==> src/rtl/tgate_phase_gen_if.sv <==
`default_nettype none
// ============================================================================
//  Module   : tgate_phase_gen_if
//  Brief    : Control and status bundle for the two-phase transmission-gate
//             generator: burst request inputs and gate-drive / status outputs.
//  Revision : 1.0  initial release
// ============================================================================
interface tgate_phase_gen_if #(
   parameter int CNTW = 8
);
   logic            start;
   logic [CNTW-1:0] nshift;
   logic            abort;
   logic            n1;
   logic            p1;
   logic            n2;
   logic            p2;
   logic            busy;
   logic            done;
   logic [CNTW-1:0] shift_count;

   // Requester side: issues bursts, observes gate drives and status
   modport master (
      output start, nshift, abort,
      input  n1, p1, n2, p2, busy, done, shift_count
   );

   // Generator side
   modport slave (
      input  start, nshift, abort,
      output n1, p1, n2, p2, busy, done, shift_count
   );
endinterface
`default_nettype wire

==> src/rtl/tgate_phase_gen.sv <==
`default_nettype none
// ============================================================================
//  Module   : tgate_phase_gen
//  Brief    : Non-overlapping two-phase transmission-gate driver. Each shift is
//             PH1 (ON cycles), DEAD1 (DEAD cycles), PH2 (ON), DEAD2 (DEAD).
//             A burst of nshift shifts is launched by start; abort and rst
//             cancel without a done pulse. All outputs are registered.
//  Revision : 1.0  initial release
// ============================================================================
module tgate_phase_gen #(
   parameter int ON   = 2,
   parameter int DEAD = 1,
   parameter int CNTW = 8
) (
   input  logic             clk,
   input  logic             rst,
   tgate_phase_gen_if.slave bus
);

   // Timer only ever needs to reach max(ON,DEAD)-1
   localparam int MAXLEN = (ON > DEAD) ? ON : DEAD;
   localparam int TW     = (MAXLEN > 1) ? $clog2(MAXLEN) : 1;

   localparam logic [TW-1:0] ON_LAST   = TW'(ON - 1);
   localparam logic [TW-1:0] DEAD_LAST = TW'(DEAD - 1);

   localparam logic [2:0] S_IDLE  = 3'd0;
   localparam logic [2:0] S_PH1   = 3'd1;
   localparam logic [2:0] S_DEAD1 = 3'd2;
   localparam logic [2:0] S_PH2   = 3'd3;
   localparam logic [2:0] S_DEAD2 = 3'd4;

   generate
      if (ON < 1 || DEAD < 1) begin : g_param_check
         $error("tgate_phase_gen: ON and DEAD must both be at least 1");
      end
   endgenerate

   logic [2:0]      state,     state_nxt;
   logic [TW-1:0]   timer,     timer_nxt;
   logic [CNTW-1:0] remaining, remaining_nxt;
   logic [CNTW-1:0] count,     count_nxt;
   logic            done_nxt;

   // Next-state: phase sequencing, burst bookkeeping, abort override
   always_comb begin
      state_nxt     = state;
      timer_nxt     = timer;
      remaining_nxt = remaining;
      count_nxt     = count;
      done_nxt      = 1'b0;

      case (state)
         S_IDLE: begin
            // abort in IDLE suppresses a simultaneous start
            if (bus.start && !bus.abort) begin
               count_nxt = '0;
               if (bus.nshift != '0) begin
                  state_nxt     = S_PH1;
                  timer_nxt     = '0;
                  remaining_nxt = bus.nshift;
               end else begin
                  // empty burst completes immediately
                  done_nxt = 1'b1;
               end
            end
         end
         S_PH1: begin
            if (timer == ON_LAST) begin
               state_nxt = S_DEAD1;
               timer_nxt = '0;
            end else begin
               timer_nxt = timer + 1'b1;
            end
         end
         S_DEAD1: begin
            if (timer == DEAD_LAST) begin
               state_nxt = S_PH2;
               timer_nxt = '0;
            end else begin
               timer_nxt = timer + 1'b1;
            end
         end
         S_PH2: begin
            if (timer == ON_LAST) begin
               state_nxt = S_DEAD2;
               timer_nxt = '0;
            end else begin
               timer_nxt = timer + 1'b1;
            end
         end
         S_DEAD2: begin
            if (timer == DEAD_LAST) begin
               timer_nxt     = '0;
               count_nxt     = count + 1'b1;
               remaining_nxt = remaining - 1'b1;
               if (remaining == CNTW'(1)) begin
                  state_nxt = S_IDLE;
                  done_nxt  = 1'b1;
               end else begin
                  state_nxt = S_PH1;
               end
            end else begin
               timer_nxt = timer + 1'b1;
            end
         end
         default: begin
            state_nxt = S_IDLE;
            timer_nxt = '0;
         end
      endcase

      // Cancel keeps the shifts already completed, never pulses done
      if (bus.abort && (state != S_IDLE)) begin
         state_nxt     = S_IDLE;
         timer_nxt     = '0;
         remaining_nxt = '0;
         count_nxt     = count;
         done_nxt      = 1'b0;
      end
   end

   // State and registered outputs; gate drives decoded from the next state
   always_ff @(posedge clk) begin
      if (rst) begin
         state     <= S_IDLE;
         timer     <= '0;
         remaining <= '0;
         count     <= '0;
         bus.n1    <= 1'b0;
         bus.p1    <= 1'b1;
         bus.n2    <= 1'b0;
         bus.p2    <= 1'b1;
         bus.busy  <= 1'b0;
         bus.done  <= 1'b0;
      end else begin
         state     <= state_nxt;
         timer     <= timer_nxt;
         remaining <= remaining_nxt;
         count     <= count_nxt;
         bus.n1    <= (state_nxt == S_PH1);
         bus.p1    <= (state_nxt != S_PH1);
         bus.n2    <= (state_nxt == S_PH2);
         bus.p2    <= (state_nxt != S_PH2);
         bus.busy  <= (state_nxt != S_IDLE);
         bus.done  <= done_nxt;
      end
   end

   assign bus.shift_count = count;

endmodule
`default_nettype wire

==> src/flat_wrapper.sv <==
// flat-port wrapper written by rule: the top's interface ports become plain ports
module tgate_phase_gen_flat 
#(
   parameter int ON   = 2,
   parameter int DEAD = 1,
   parameter int CNTW = 8
)
  (clk, rst, bus_start, bus_nshift, bus_abort, bus_n1, bus_p1, bus_n2, bus_p2, bus_busy, bus_done, bus_shift_count);
  tgate_phase_gen_if #(.CNTW(CNTW)) bus_i ();
  input  logic clk;
  input  logic rst;
  input wire logic [$bits(bus_i.start)-1:0] bus_start;
  input wire logic [$bits(bus_i.nshift)-1:0] bus_nshift;
  input wire logic [$bits(bus_i.abort)-1:0] bus_abort;
  output wire logic [$bits(bus_i.n1)-1:0] bus_n1;
  output wire logic [$bits(bus_i.p1)-1:0] bus_p1;
  output wire logic [$bits(bus_i.n2)-1:0] bus_n2;
  output wire logic [$bits(bus_i.p2)-1:0] bus_p2;
  output wire logic [$bits(bus_i.busy)-1:0] bus_busy;
  output wire logic [$bits(bus_i.done)-1:0] bus_done;
  output wire logic [$bits(bus_i.shift_count)-1:0] bus_shift_count;
  assign bus_i.start = bus_start;
  assign bus_i.nshift = bus_nshift;
  assign bus_i.abort = bus_abort;
  assign bus_n1 = bus_i.n1;
  assign bus_p1 = bus_i.p1;
  assign bus_n2 = bus_i.n2;
  assign bus_p2 = bus_i.p2;
  assign bus_busy = bus_i.busy;
  assign bus_done = bus_i.done;
  assign bus_shift_count = bus_i.shift_count;
  tgate_phase_gen #(.ON(ON), .DEAD(DEAD), .CNTW(CNTW)) u_core (.clk(clk), .rst(rst), .bus(bus_i));
endmodule
==> config.mk <==
export PLATFORM = asap7
export DESIGN_NAME = tgate_phase_gen_flat
export DESIGN_NICKNAME = d
export VERILOG_FILES = /design/src/rtl/tgate_phase_gen_if.sv /design/src/rtl/tgate_phase_gen.sv /design/src/flat_wrapper.sv
export SDC_FILE = /design/constraint.sdc
export NUM_CORES = 1
export LEC_CHECK = 0
export ABC_AREA = 1
export BUFFER_PORTS_ARGS = -buffer_cell BUFx2_ASAP7_75t_R
export CORE_MARGIN = 1
export CORE_UTILIZATION = 62
export CORNER = TC
export CTS_CLUSTER_DIAMETER = 20
export CTS_CLUSTER_SIZE = 16
export DETAILED_ROUTE_END_ITERATION = 12
export HOLD_SLACK_MARGIN = 12.0
export PLACE_DENSITY = 0.88
export RECOVER_POWER = 50
export SYNTH_ARGS = -nofsm -noshare
export SYNTH_HDL_FRONTEND = slang
export SYNTH_SLANG_ARGS = --single-unit
==> constraint.sdc <==
# times in ps, capacitances in fF
create_clock -name clk -period 735 [get_ports clk]
set_clock_uncertainty 15 [all_clocks]
set_input_delay 147 -clock clk [delete_from_list [all_inputs] [get_ports clk]]
set_output_delay 147 -clock clk [all_outputs]
set_load 1 [all_outputs]
==> results of run 1 <==
## final timing paths
check                              end  slack [ps]  cells after the start
max                 bus_shift_count[1]         399                      2
min          u_core.bus.shift_count[6]          51                      2
max reg2reg              u_core.bus.n2         404                      6
min reg2reg  u_core.bus.shift_count[6]          51                      2
## layer usage
metal	part of all wire, %	global-route usage, %
M7	0	0
M6	0	0
M5	2.1	1.933
M4	7.8	2.396
M3	51	15.59
M2	39	15.71
## cell type report
cell class | instances | area, µm² | area share, %
clock inverter | 1 | 0.07290 | 0.2713
sequential | 26 | 7.582 | 28.21
clock buffer | 3 | 0.2187 | 0.8139
multi-input combinational | 140 | 13.95 | 51.93
timing repair buffer | 25 | 1.823 | 6.782
tap | 44 | 1.283 | 4.775
inverter | 40 | 1.939 | 7.217
## power breakdown
group	internal [W]	leakage, nW	switching [W]
clock network	0.00000485	0.281	0.0000131
registers	0.0000449	5.75	0.00000242
logic	0.0000107	16.3	0.0000165
## flip-flops by register name, indices dropped and copies added, names as in the netlist
register,cells
u_core.bus.shift_count,8
u_core.remaining,8
u_core.state,3
u_core.bus.busy,1
u_core.bus.done,1
u_core.bus.n1,1
u_core.bus.n2,1
u_core.bus.p1,1
u_core.bus.p2,1
u_core.timer,1
## logic make-up (layout without fill, tap and decap cells)
family / after synthesis / count (layout)
flip-flops: 26 / 26
XOR/XNOR: 3 / 3
buffers and inverters: 44 / 69
AO/OA/AOI/OAI: 51 / 51
AND/OR/NAND/NOR: 86 / 86
## worst max-delay path: stages (launching register included)
cell,delay (ps)
DFFHQNx1,86
INVx1,15
BUFx2,22
## cell usage after synthesis (all sizes together)
cell     n  share of area (%)
DFFHQN  26                 31
AO21    11                4.0
XOR2     2                1.3
NOR2    28                 11
NAND2   24                8.6
OR3      6                2.2
XNOR2    1               0.66
OAI21   18                8.6
NAND3    3                2.5
AOI21   17                8.2
OR4      1               0.42
AOI211   1               0.72
OA21     4                1.7
INV     40                8.0
AND4     1               0.42
BUF      4                1.6
AND2    18                7.2
AND3     4                1.4
NOR3     1               0.66
## per-stage QoR
step                setup slack, ps  hold slack, ps  cell area, µm²
finish                        399.1           51.23           26.87
global route                  390.0           57.45           26.87
CTS                           396.9           51.72           27.29
detailed placement            378.7           53.12           27.00
global placement              381.8           52.20           27.00
floorplan                     410.6           49.59           24.28
==> summary.txt, run 1 <==
STA
  – RSZ-0062 raised after global routing: no
  – Max Freq: 2.978 GHz
  – Worst Tran Pin Value: 120.8 ps
  – Final TNS setup: 0 ps
  – Final worst-path cycle share: 45.69%
  – Final worst path period need: 335.9 ps
  – Final hold vios: 0
  – Finish-stage setup viols: 0
  – Worst relative slew slack: 62.26%
  – Max-slew violations: 0

Clock network
  – CTS Buf Count: 3
  – Setup Fix Bufs, Post-CTS: 0
  – Htree depth: 1
  – CTS tree: done
  – CTS Sinks: 26
  – Hold_buf cts: 0
  – Deepest clock path buffer count: 2
  – Clock transition at path regs: 46 ps
  – Worst-skew pair later-pin latency: 52 ps
  – Root buffer cell: BUFx2
  – Cts repair resizes: 0

Floorplanning
  – Die area: 68.18 µm²
  – Ports: 26
  – Core area: 36.89 µm²
  – Die W: 8.257 µm
  – Initial Util: 65.81%
  – Site Rows: 22
  – Die height: 8.257 µm

Logic synthesis
  – Area share of fa/ha/maj cells after synthesis: 0%
  – Number of cells produced by synthesis: 210
  – Largest family of logic cells by synthesized area: simple AND/OR/NAND/NOR gates
  – Simple-Gate Fraction of Synth Area: 34.05%
  – Post-synthesis compound-gate area fraction: 23.18%
  – Register area share after synthesis: 31.23%
  – Post-Syn Area: 24.28 µm²
  – Post-synthesis net count: 222
  – Synth warn: 1
  – Post-synthesis cell type count: 26
  – Flops & latches, synth: 26
  – XOR/XNOR Fraction of Synth Area: 1.982%
  – Syn Area/Cell: 0.1156 µm²

Place
  – Post-placement cell count: 275
  – HPWL after detailed placement: 313.5 µm
  – Port bufs: 25
  – RePlAce Congestion: 0.4936

Worst setup path
  – Worst EP required: 573 ps
  – Crit path capture type: output port
  – Worst setup SP type: flop
  – Worst EP arrival: 174 ps
  – R2R Path Start: u_core.state[2]
  – CP Class: reg2out
  – Critical path origin: u_core.bus.shift_count[1]
  – Crit-path max FO: 6

Routing
  – Drt drc: 0
  – Antenna Nets Post-Route: 0
  – 1st-iter DRT viols: 28
  – DRT M2 WL: 146 µm
  – DRT Pass-1 Iters: 2
  – WL M3: 189 µm
  – WL/cell: 1.341 µm
  – WL M4: 29 µm
  – Post-DR vias/cell: 5.867
  – Routed Wire Length: 374 µm
  – Via count: 1,637

Finish
  – Area Overhead vs Synth: 10.69%
  – Most common cell after layout, fill and taps aside: INVx1
  – Post-route insts no fill: 279
  – Fin util: 72.85%
  – # fillers: 222
  – Nets: 248
  – Commonest non-fill, non-tap cells in the layout: 37 x INVx1, 28 x NOR2x1, 28 x BUFx2
  – N_diodes: 0
  – Share of cells above drive strength 1: 24.26%

Power
  – Worst vdd rail ir drop: 1.310 mV
  – P per Cell Area: 3441 nW/µm²
  – Leakage power: 22.37 nW
  – Final Total Pwr: 0.00009245 W

GRT
  – GRT Overall Usage: 7.366%
  – Total gr overflow: 0
  – Number of global-route vias before repair: 1,609
  – First-pass GRT wire length: 653 µm
  – Largest net degree at the start of global routing: 16

Run status
  – Status: finished, final reports clean

Worst hold path
  – Min-delay src: u_core.bus.shift_count[6]
  – Hold Crit Class: reg2reg

Job
  – Number of max-cap violations: 0
Power figures use the tool's default switching activity.
==> run 2: changes to the inputs <==
- CORE_UTILIZATION: 62 -> 52
- PLACE_DENSITY: 0.88 -> 0.8
- clock period: 735 -> 305 ps (I/O delays scaled with it)
==> run 2 against run 1 <==
Against the previous run: register-to-register slack got worse by 390 ps; clock power rose by 140%; total power rose by 140%; clock-buffer cell count did not move; design area rose by 4.1%; sequential power rose by 140%; critical endpoint is now u_core.bus.shift_count[2]; largest cell class unchanged; largest power group unchanged.
==> summary.txt, run 2 (same netlist as run 1, synthesis figures left out) <==
Routing
  – 1st-iter DRT viols: 9
  – Routed Wire Length: 385 µm
  – WL/cell: 1.323 µm
  – Drt drc: 0
  – DRT Pass-1 Iters: 2
  – Post-DR vias/cell: 5.832
  – Via count: 1,697
  – Antenna Nets Post-Route: 0

Floorplanning
  – Core area: 45.93 µm²
  – Die W: 8.832 µm
  – Site Rows: 25
  – Die height: 8.832 µm
  – Initial Util: 52.86%
  – Ports: 26
  – Die area: 78.00 µm²

STA
  – Final hold vios: 0
  – Finish-stage setup viols: 0
  – Max-slew violations: 0
  – Worst relative slew slack: 70.62%
  – Final TNS setup: 0 ps
  – Final worst-path cycle share: 95.64%
  – Worst Tran Pin Value: 94.02 ps
  – RSZ-0062 raised after global routing: no
  – Final worst path period need: 291.7 ps
  – Max Freq: 3.428 GHz

Power
  – Sw frac: 34.55%
  – Clk pwr share: 19.4%
  – Reg power frac: 50.4%
  – Internal power: 0.0001476 W
  – Worst vdd rail ir drop: 2.633 mV
  – P per Cell Area: 8063 nW/µm²
  – Leakage power: 23.99 nW
  – Net switching power: 0.00007793 W
  – Final Total Pwr: 0.0002256 W
  – Gate power share: 30.2%

Place
  – RePlAce Congestion: 0.4925
  – Port bufs: 25
  – HPWL after detailed placement: 315.2 µm

Worst setup path
  – Slowest library cell on the worst path: DFFHQNx1
  – CP bufs+invs: 2
  – Worst EP arrival: 319 ps
  – CP cell instances: NAND2x1 > INVx1 > OAI21x1 > NOR2x2 > INVx1 > OA21x2 > AND2x2
  – Largest delay share family, worst path: simple AND/OR/NAND/NOR gates
  – CP Class: reg2reg
  – Worst EP required: 332 ps
  – Crit-path most repeated cell: INVx1
  – Worst setup SP type: flop
  – CP peak stage delay: 81 ps
  – Crit path capture type: flop
  – Crit-path max FO: 7

Clock network
  – CTS Sinks: 26
  – Clock transition at path regs: 48 ps
  – Cts repair resizes: 0
  – Htree depth: 1
  – Root buffer cell: BUFx2
  – Deepest clock path buffer count: 2
  – CTS tree: done
  – Hold_buf cts: 0
  – Worst-skew pair later-pin latency: 52 ps
  – Setup Fix Bufs, Post-CTS: 0
  – CTS Buf Count: 3

GRT
  – Total gr overflow: 0
  – GRT Overall Usage: 6.622%
  – Largest net degree at the start of global routing: 16
  – Number of global-route vias before repair: 1,613
  – First-pass GRT wire length: 670 µm

Job
  – Number of max-cap violations: 0

Finish
  – Nets: 254
  – N_diodes: 0
  – Most common cell after layout, fill and taps aside: INVx1
  – Area Overhead vs Synth: 15.25%
  – Share of cells above drive strength 1: 27.39%
  – Commonest non-fill, non-tap cells in the layout: 37 x INVx1, 29 x BUFx2, 26 x NOR2x1, 26 x DFFHQNx1, 24 x NAND2x1

Worst hold path
  – Hold Crit Class: in2reg

Run status
  – Status: finished, final reports clean
## run 2: area by class of cell
| cell class | instances | area, µm² |
|---|---|---|
| Clock buffer | 3 | 0.2187 |
| Multi-Input combinational cell | 140 | 14.32 |
| Sequential cell | 26 | 7.582 |
| Clock inverter | 1 | 0.07290 |
| Tap cell | 50 | 1.458 |
| Timing Repair Buffer | 31 | 2.391 |
| Fill cell | 263 | 17.95 |
| Inverter | 40 | 1.939 |
## run 2: layer usage
layer | wire length, µm | share of wire, % | track usage [%] | vias to the layer above
M2 | 145 | 38 | 13.22 | 892
M5 | 13 | 3.4 | 2.121 | 0
M6 | 0 | 0 | 0 | 0
M3 | 194 | 50 | 14.41 | 73
M7 | 0 | 0 | 0 | -
M1 | - | - | - | 716
M4 | 31 | 8.1 | 2.130 | 16
## run 2: stage by stage
step / hold slack [ps] / instance area, µm² / std cells / worst slack (ps) / util [%]
after global placement: 51.20 / 27.76 / 287 / 22.51 / 60.44
final: 21.29 / 27.98 / 291 / 13.31 / 60.92
after global routing: 19.97 / 27.98 / 291 / 1.742 / 60.92
after CTS: 20.67 / 28.05 / 291 / 13.20 / 61.08
after floorplan: 49.59 / 24.28 / 210 / 28.15 / -
after detailed placement: 52.97 / 27.76 / 287 / 17.63 / 60.44
## run 2: power by group through the flow
stage / clock network [W] / registers [W] / logic, W
global placement: 0 / 0.000118 / 0.0000684
floorplan: 0 / 0.000118 / 0.0000579
CTS: 0.0000448 / 0.000114 / 0.0000688
global route: 0.0000471 / 0.000114 / 0.0000717
detailed placement: 0 / 0.000118 / 0.0000686
finish: 0.0000438 / 0.000114 / 0.0000682
## run 2: worst paths after layout
path,from,to,slack (ps),depth (start not counted)
setup / recovery,u_core.state[0],u_core.bus.shift_count[2],13,7
hold / removal,rst,u_core.bus.shift_count[3],21,3
setup reg to reg,u_core.state[0],u_core.bus.shift_count[2],13,7
hold reg to reg,u_core.bus.shift_count[7],u_core.bus.shift_count[7],52,2
## run 2: worst reg2reg max path, delay by kind of cell (launching register included)
| kind | cells | stage delay (ps) |
|---|---|---|
| buf+inv | 2 | 54 |
| simple gates | 3 | 85 |
| compound gates | 2 | 49 |
| flops | 1 | 81 |
